`src/rtl/hram_pkg.sv`:
```
`default_nettype none
// ============================================================================
// hram_pkg : shared types and CA-word packing for the HyperRAM Avalon bridge
// Rev 1.0
// ============================================================================
package hram_pkg;

  typedef enum logic [2:0] {
    S_IDLE   = 3'd0,
    S_CMD    = 3'd1,
    S_WBEAT0 = 3'd2,
    S_WBEAT1 = 3'd3,
    S_RBEAT0 = 3'd4,
    S_RBEAT1 = 3'd5,
    S_RESP   = 3'd6
  } state_t;

  localparam int CA_RW = 47;
  localparam int CA_AS = 46;
  localparam int CA_BT = 45;

  localparam logic [31:0] READ_ERR_DATA = 32'hDEADBEEF;

  // Linear-burst memory-space CA word from a halfword address.
  function automatic logic [47:0] ca_pack(input logic rw, input logic [31:0] ha);
    logic [47:0] ca;
    ca          = '0;
    ca[CA_RW]   = rw;
    ca[CA_AS]   = 1'b0;
    ca[CA_BT]   = 1'b1;
    ca[44:16]   = ha[31:3];
    ca[2:0]     = ha[2:0];
    return ca;
  endfunction

endpackage
`default_nettype wire

```
`src/rtl/hram_avalon_bridge.sv`:
```
`default_nettype none
// ============================================================================
// hram_avalon_bridge : single-beat 32-bit Avalon-MM slave to HyperRAM CA/beat streams
// Rev 1.0
// ============================================================================
module hram_avalon_bridge
  import hram_pkg::*;
#(
  parameter int ADDR_W  = 22,
  parameter int TIMEOUT = 1023
) (
  input  logic              clk,
  input  logic              rst,
  input  logic [ADDR_W-1:0] avs_address,
  input  logic              avs_read,
  input  logic              avs_write,
  input  logic [31:0]       avs_writedata,
  input  logic [3:0]        avs_byteenable,
  output logic              avs_waitrequest,
  output logic [31:0]       avs_readdata,
  output logic              avs_readdatavalid,
  output logic              cmd_valid,
  input  logic              cmd_ready,
  output logic [47:0]       cmd_ca,
  output logic              wr_valid,
  input  logic              wr_ready,
  output logic [15:0]       wr_data,
  output logic [1:0]        wr_mask,
  input  logic              rd_valid,
  input  logic [15:0]       rd_data,
  output logic              err
);

  localparam int              CNT_W      = $clog2(TIMEOUT + 1);
  localparam logic [CNT_W-1:0] C_CNT_LAST = CNT_W'(TIMEOUT - 1);

  state_t           r_state;
  state_t           w_next;
  logic [47:0]      r_ca;
  logic [31:0]      r_wd;
  logic [3:0]       r_be;
  logic             r_is_wr;
  logic [15:0]      r_lo;
  logic [31:0]      r_rdata;
  logic [CNT_W-1:0] r_cnt;
  logic             r_err;

  logic [31:0]      w_ha;
  logic             w_accept;
  logic             w_in_rbeat;
  logic             w_timeout;

  assign w_ha       = {{(31 - ADDR_W){1'b0}}, avs_address, 1'b0};
  assign w_accept   = (r_state == S_IDLE) && (avs_read || avs_write);
  assign w_in_rbeat = (r_state == S_RBEAT0) || (r_state == S_RBEAT1);
  assign w_timeout  = w_in_rbeat && !rd_valid && (r_cnt == C_CNT_LAST);

  assign cmd_ca       = r_ca;
  assign avs_readdata = r_rdata;
  assign err          = r_err;

  always_ff @(posedge clk or posedge rst) begin
    if (rst) r_state <= S_IDLE;
    else     r_state <= w_next;
  end

  always_comb begin
    w_next            = r_state;
    // Stall is also forced while reset is held, since the state alone reads IDLE then.
    avs_waitrequest   = rst || (r_state != S_IDLE);
    avs_readdatavalid = 1'b0;
    cmd_valid         = 1'b0;
    wr_valid          = 1'b0;
    wr_data           = '0;
    wr_mask           = '0;
    case (r_state)
      S_IDLE: begin
        if (w_accept) w_next = S_CMD;
      end
      S_CMD: begin
        cmd_valid = 1'b1;
        if (cmd_ready) w_next = r_is_wr ? S_WBEAT0 : S_RBEAT0;
      end
      S_WBEAT0: begin
        wr_valid = 1'b1;
        wr_data  = r_wd[15:0];
        wr_mask  = ~r_be[1:0];
        if (wr_ready) w_next = S_WBEAT1;
      end
      S_WBEAT1: begin
        wr_valid = 1'b1;
        wr_data  = r_wd[31:16];
        wr_mask  = ~r_be[3:2];
        if (wr_ready) w_next = S_IDLE;
      end
      S_RBEAT0: begin
        if (rd_valid)       w_next = S_RBEAT1;
        else if (w_timeout) w_next = S_RESP;
      end
      S_RBEAT1: begin
        if (rd_valid || w_timeout) w_next = S_RESP;
      end
      S_RESP: begin
        avs_readdatavalid = 1'b1;
        w_next            = S_IDLE;
      end
      default: w_next = S_IDLE;
    endcase
  end

  always_ff @(posedge clk or posedge rst) begin
    if (rst) begin
      r_ca    <= '0;
      r_wd    <= '0;
      r_be    <= '0;
      r_is_wr <= 1'b0;
      r_lo    <= '0;
      r_rdata <= '0;
      r_cnt   <= '0;
      r_err   <= 1'b0;
    end else begin
      // Simultaneous read+write resolves to a write.
      if (w_accept) begin
        r_ca    <= ca_pack(!avs_write, w_ha);
        r_wd    <= avs_writedata;
        r_be    <= avs_byteenable;
        r_is_wr <= avs_write;
      end

      if (!w_in_rbeat || rd_valid || w_timeout) r_cnt <= '0;
      else                                      r_cnt <= r_cnt + CNT_W'(1);

      if ((r_state == S_RBEAT0) && rd_valid) r_lo <= rd_data;

      // Readdata only changes at response time so it holds between reads.
      if ((r_state == S_RBEAT1) && rd_valid) begin
        r_rdata <= {rd_data, r_lo};
      end else if (w_timeout) begin
        r_rdata <= READ_ERR_DATA;
        r_err   <= 1'b1;
      end
    end
  end

endmodule
`default_nettype wire

```
`config.mk`:
```
export PLATFORM = asap7
export DESIGN_NAME = hram_avalon_bridge
export DESIGN_NICKNAME = d
export VERILOG_FILES = /design/src/rtl/hram_pkg.sv /design/src/rtl/hram_avalon_bridge.sv
export SDC_FILE = /design/constraint.sdc
export NUM_CORES = 1
export LEC_CHECK = 0
export BUFFER_PORTS_ARGS = -buffer_cell BUFx2_ASAP7_75t_R
export CAP_MARGIN = 20
export CORE_ASPECT_RATIO = 1.25
export CORE_MARGIN = 2
export CORE_UTILIZATION = 55
export CORNER = WC
export DETAILED_ROUTE_END_ITERATION = 16
export GPL_TIMING_DRIVEN = 1
export HOLD_SLACK_MARGIN = 8.0
export PLACE_DENSITY = 0.84
export SLEW_MARGIN = 0
export SYNTH_ARGS = -nofsm -noshare
export SYNTH_HDL_FRONTEND = slang
export SYNTH_SLANG_ARGS = --single-unit
```
`constraint.sdc`:
```
# times in ps, capacitances in fF
create_clock -name clk -period 1830 [get_ports clk]
set_clock_uncertainty 5 [all_clocks]
set_input_delay 183 -clock clk [delete_from_list [all_inputs] [get_ports clk]]
set_output_delay 183 -clock clk [all_outputs]
set_load 2 [all_outputs]
```
==> metrics.txt, run 1 <==
outcome=complete, no violations; register area share after synthesis=between 50% and 60%; setup TNS=0 ps; most common flop cell mapped by yosys=DFFASRHQNx1; Worst-Skew Late Latency=122 ps; Sink Count=123; FF+latch count, synth=about 120; vias per cell=6.193; post-CTS setup buffers=0; WHS Endpoint=avs_readdata[9]$_DFFE_PP0P_; Die Span X=15.18 um; Post-synth top cells=123 x DFFASRHQNx1, 97 x NAND2x1, 92 x INVx1; clock transition at the registers of the reported paths=23 ps; CTS Root Cell=BUFx4; GR Overflow Total=0; Worst R2R Setup Slack=1174 ps; most numerous cell in the Yosys netlist=DFFASRHQNx1; actual transition at the worst max-transition pin=271.7 ps; Post-DRT Antenna Nets=0; vias in the first global route=5484; worst r2r path cells=6; H-tree levels=4; Post-Syn Instances=574; r2r endpoint=cmd_ca[27]$_DFFE_PP0P_; ant diodes=0; count of cells resized by post-cts repair=0; vias=slightly below 6000; Clock Tree Buf Depth=2; Initial DRT Pass Iterations=4; post-synth top area share=a little over half; GRT Util Overall=under 10%; DP HPWL=1.432 mm; Avg Inst Size Synth=0.1496 um^2; largest net degree at the start of global routing=88; weighted congestion at the end of routability-driven global placement=0.5690; Post-synth ARST share=100.0%; pwr dens=approximately 3100 nW/um^2; wirelength, routed=1.854 mm; detailed-route wire length per cell=1.962 um; synthesized cell area=approximately 86 um^2; number of fillers in the final layout=approximately 700; Startpoint Class=flop; CTS Hold Bufs=0; nets=911; M2 wire length=approximately 600 um; Worst Path Arrival=560 ps; Chip Height=17.97 um; Final Util=70.21%; source of the worst hold timing path=r_lo[9]$_DFFE_PP0P_; post-synth top area cell=DFFASRHQNx1; final worst slack=1082 ps; hold-critical path depth=1; Worst R2R Start=r_state[0]$_DFFE_PP0P_; fmax=1337 MHz; Netlist cell types=31; IO Port Bufs=159; Final Hold Viols=0; leakage=939.4 nW; worst hold path type=flop to flop; Worst Setup Slack post-DPL=roughly 1200 ps; Core Footprint=152.4 um^2; Register Area=about 47 um^2; RSZ-0062 raised after global routing=false; io pins=between 150 and 200; Final Cycle Share=40.88%; Max Slew Vio Count=0; ratio of cells with drive above 1 in the final layout=around 37%; M4 wire length=257 um; WS Path Type=flop to output port; number of placement rows=51; CP required=1642 ps; Max-Slew Margin vs Limit=between 15 and 20%; first-pass GRT wire length=2.896 mm; MaxCap Viol Count=0; M3 WL=882 um; CP max FO=38; YS warnings=1; Layout area overhead=24.64%; Inserted Clock Buffers=17; Initial Util=56.33%; Multi-input gate area=28.96 um^2; final setup fails=0; largest cells by area after synthesis=DFFASRHQNx1 54%, NAND2x1 9.9%, OA21x2 9.2%; Iteration-0 DRC Markers=~120; CTS tree=built; peak supply drop=1743 uV; Hold Slack=74.45 ps; drt drc=0; Period minus WS final=748.1 ps; die area=around 270 um^2; Critical Path End Type=output port
sequential cells by signal (all words and copies together), names as in the netlist:
| name | count |
|---|---|
| avs_readdata | 32 |
| cmd_ca | 24 |
| err | 1 |
| r_be | 4 |
| r_cnt | 10 |
| r_is_wr | 1 |
| r_lo | 16 |
| r_state | 3 |
| r_wd | 32 |
layout make-up:
cell class	count	area share [%]
clock buffer	19	3.406
clock inverter	13	1.826
inverter	95	3.965
multi-input combinational	280	27.06
sequential	123	43.57
tap	102	2.779
tie	147	6.008
timing repair buffer	166	11.39
worst max-delay path: stages, from the launching register on:
cell,delay (ps)
DFFASRHQNx1,121
BUFx2,137
INVx2,66
AO21x1,46
AND2x2,30
BUFx2,34
through the flow:
step	area (um^2)	instances	total power, mW
finish	107.0	945	0.3298
detailed placement	101.4	913	0.2662
CTS	107.0	945	0.3314
global route	107.0	945	0.3420
floorplan	92.20	719	0.2402
global placement	101.4	913	0.2636
layer usage:
metal  share of wire [%]  up-vias  GRT usage, %
M7                     0        -             0
M6                     0        0             0
M5                   5.8        0         3.135
M4                    14      108         5.121
M3                    48      447         15.69
M2                    33     3132         16.55
M1                     -     2165             -
worst max path at each step:
| stage | start | depth (start not counted) | to | slack, ps |
|---|---|---|---|---|
| after floorplan | rst | 2 | avs_waitrequest | 785 |
| after global placement | r_state[0]$_DFFE_PP0P_ | 5 | avs_readdata[17]$_DFFE_PP0P_ | 1205 |
| after detailed placement | r_state[0]$_DFFE_PP0P_ | 6 | r_wd[5]$_DFFE_PP0P_ | 1195 |
| after CTS | r_state[0]$_DFFE_PP0P_ | 5 | wr_mask[0] | 1080 |
| after global routing | r_state[0]$_DFFE_PP0P_ | 5 | wr_mask[0] | 1055 |
| final | r_state[0]$_DFFE_PP0P_ | 5 | wr_mask[1] | 1082 |
power breakdown:
| part | internal (mW) | total (mW) | switching [mW] |
|---|---|---|---|
| clock | 0.0358 | 0.0647 | 0.0288 |
| sequential | 0.106 | 0.129 | 0.0224 |
| combinational | 0.0699 | 0.136 | 0.0657 |
kinds of logic after synthesis:
| family | synth area share [%] |
|---|---|
| AOI/OAI and AO/OA | 18.85 |
| xor gates and xnor gates | 0.5604 |
| buffers and inverters | 11.87 |
| DFF | 54.30 |
| other | 0.1019 |
| and+or+nand+nor | 14.31 |
layout by cell type, fill, tap and decap left out, types with 3 or more instances in the layout:
| cell | count |
|---|---|
| OA21x2 | 77 |
| OAI21x1 | 3 |
| DFFASRHQNx1 | 123 |
| OA211x2 | 16 |
| INVx1 | 91 |
| AND2x2 | 6 |
| TIELOx1 | 24 |
| AND3x1 | 14 |
| AO21x1 | 3 |
| OR4x1 | 5 |
| BUFx10 | 17 |
| INVx5 | 4 |
| XOR2x2 | 3 |
| AOI22x1 | 26 |
| INVx2 | 3 |
| OR3x1 | 6 |
| INVx4 | 3 |
| AO22x2 | 6 |
| BUFx2 | 165 |
| NAND2x1 | 97 |
| OR2x2 | 3 |
| TIEHIx1 | 123 |
| AO22x1 | 3 |
Note: power is estimated with default switching activity, not from simulation.
==> run 2, diff against run 1 <==
Settings changed: CORE_UTILIZATION 55 to 49, PLACE_DENSITY 0.84 to 0.79.
Clock period 1830 ps to 610 ps, I/O delays scaled along.
==> run 2 against run 1 <==
Effect of this change: clock power grew to 3.1 times the previous value; flip-flop and latch count unchanged; worst setup slack worse by 1000 ps; combinational power grew to 3.1 times the previous value; sequential power grew to 3.0 times the previous value; wire length is 10% higher; cell count increased by 17%; first-iteration DRC count increased by 74%; total power rose to 3.1 times the previous value; die area rose by 9.2%; highest routed layer unchanged.
==> metrics.txt, run 2 (synthesized netlist as in run 1, its figures left out) <==
outcome=complete, no violations (unchanged); vias per cell=6.020 (was 6.193); most common cell after layout, fill and taps aside=BUFx2 (unchanged); actual transition at the worst max-transition pin=247.1 ps (was 271.7 ps); final setup fails=0 (unchanged); peak supply drop=2571 uV (was 1743 uV); H-tree levels=4 (unchanged); worst hold path type=input port to async pin (was flop to flop); wirelength, routed=2.042 mm (was 1.854 mm); io pins=184 (unchanged); drt drc=0 (unchanged); fmax=1767 MHz; GR Overflow Total=0 (unchanged); Startpoint Class=flop (unchanged); commonest non-fill, non-tap cells in the layout=320 x BUFx2, 123 x DFFASRHQNx1, 123 x TIEHIx1 (was 165 x BUFx2, 123 x DFFASRHQNx1, 123 x TIEHIx1); Iteration-0 DRC Markers=207 (was 119); CP required=544 ps (was 1642 ps); Max Slew Vio Count=0 (unchanged); Layout area overhead=38.33% (was 24.64%); first-pass GRT wire length=3.201 mm (was 2.896 mm); Worst-Skew Late Latency=122 ps (about the same); Final Hold Viols=0 (unchanged); DP HPWL=1.384 mm (was 1.432 mm); vias=6676 (was 5852); Worst Path Arrival=500 ps (was 560 ps); power after layout=1.016 mW (was 329.8 uW); CP max FO=32 (was 38); WS Path Type=flop to output port (unchanged); ant diodes=0 (unchanged); clock transition at the registers of the reported paths=23 ps (about the same); nets=1070 (was 911); setup TNS=0 ps (unchanged); leakage=1102 nW (was 939.4 nW); number of placement rows=54 (was 51); Inserted Clock Buffers=17 (unchanged); post-CTS setup buffers=0 (unchanged); Period minus WS final=between 500 and 600 ps; largest net degree at the start of global routing=85 (was 88); Chip Height=18.80 um (was 17.97 um); weighted congestion at the end of routability-driven global placement=0.5606 (was 0.5690); number of fillers in the final layout=815 (was 696); Core Footprint=171.6 um^2 (was 152.4 um^2); Hold Slack=9.592 ps (was 74.45 ps); ratio of cells with drive above 1 in the final layout=47.35% (was 37.49%); die area=297.8 um^2 (was 272.7 um^2); pwr dens=8558 nW/um^2 (was 3082 nW/um^2); Final Cycle Share=92.78%; Sink Count=123 (unchanged); Critical Path End Type=output port (unchanged); Max-Slew Margin vs Limit=22.77% (was 15.08%); Die Span X=15.84 um (was 15.18 um); vias in the first global route=6123 (was 5484); Clock Tree Buf Depth=2 (unchanged); Post-DRT Antenna Nets=0 (unchanged); GRT Util Overall=8.399% (was 8.191%); MaxCap Viol Count=0 (unchanged); Initial DRT Pass Iterations=3 (was 4); CTS Root Cell=BUFx4 (unchanged); Initial Util=50.03% (was 56.33%); CTS tree=built (unchanged); IO Port Bufs=159 (unchanged); RSZ-0062 raised after global routing=false (unchanged); detailed-route wire length per cell=1.841 um (was 1.962 um)
==> run 2: cell types whose count changed in the layout (fill, tap and decap cells not counted), sizes merged <==
cell,previous run,this run
BUF,185,347
CKINVDC,3,1
INV,105,103
==> run 2: through the flow <==
step / cell area [um^2] / setup slack (ps) / util (%) / std cells
final: 118.8 / 44.04 / 69.20 / 1109
after global routing: 118.8 / 18.50 / 69.20 / 1109
after CTS: 118.7 / 21.58 / 69.18 / 1109
after detailed placement: 101.8 / 111.0 / 59.28 / 920
after global placement: 101.8 / 118.9 / 59.28 / 920
after floorplan: 92.22 / 128.7 / - / 719
==> run 2: repair_timing <==
action | 4_1_cts | 5_1_grt
hold buffers | 158 | 0
endpoints found under the setup margin | 0 | 1
gates resized for setup | 0 | 2
endpoints found under the hold margin | 137 | 0
==> run 2: path summary, 6_finish.rpt <==
kind	slack, ps	start	cells after the start	end
max reg2reg	92	r_state[0]$_DFFE_PP0P_	5	cmd_ca[19]$_DFFE_PP0P_
min in group clk	16	rd_data[7]	5	avs_readdata[23]$_DFFE_PP0P_
min reg2reg	74	r_lo[1]$_DFFE_PP0P_	1	avs_readdata[1]$_DFFE_PP0P_
min	10	rst	4	avs_readdata[19]$_DFFE_PP0P_
max in group asynchronous	386	rst	5	r_wd[7]$_DFFE_PP0P_
max	44	r_state[0]$_DFFE_PP0P_	4	wr_data[12]
==> run 2: report_power, final <==
| part | total [mW] | switching [mW] | internal, mW | leakage [nW] |
|---|---|---|---|---|
| sequential | 0.388 | 0.0689 | 0.319 | 322 |
| combinational | 0.425 | 0.204 | 0.220 | 676 |
| clock | 0.203 | 0.0811 | 0.122 | 105 |
==> run 2: worst max-delay path, cell delays in order, from the launching register on <==
cell and delay, ps:
DFFASRHQNx1 153, BUFx4f 98, NAND2x1 26, OA211x2 61
BUFx2 37
==> run 2: final cells by class <==
cell class	count	area (um^2)	share of cell area, %
tie	147	6.430	5.414
sequential	123	46.63	39.26
tap	108	3.149	2.652
inverter	95	4.257	3.585
clock buffer	22	4.330	3.646
timing repair buffer	325	23.88	20.11
multi-input combinational	280	28.96	24.38
clock inverter	9	1.137	0.9575
==> run 2: metal layers <==
layer / routed length [um] / track usage, % / up-vias
M7: 0 / 0 / -
M6: 0 / 0 / 0
M5: 116 / 3.238 / 0
M4: 253 / 4.307 / 126
M3: 1000 / 17.02 / 500
M2: 671 / 16.73 / 3568
M1: - / - / 2482
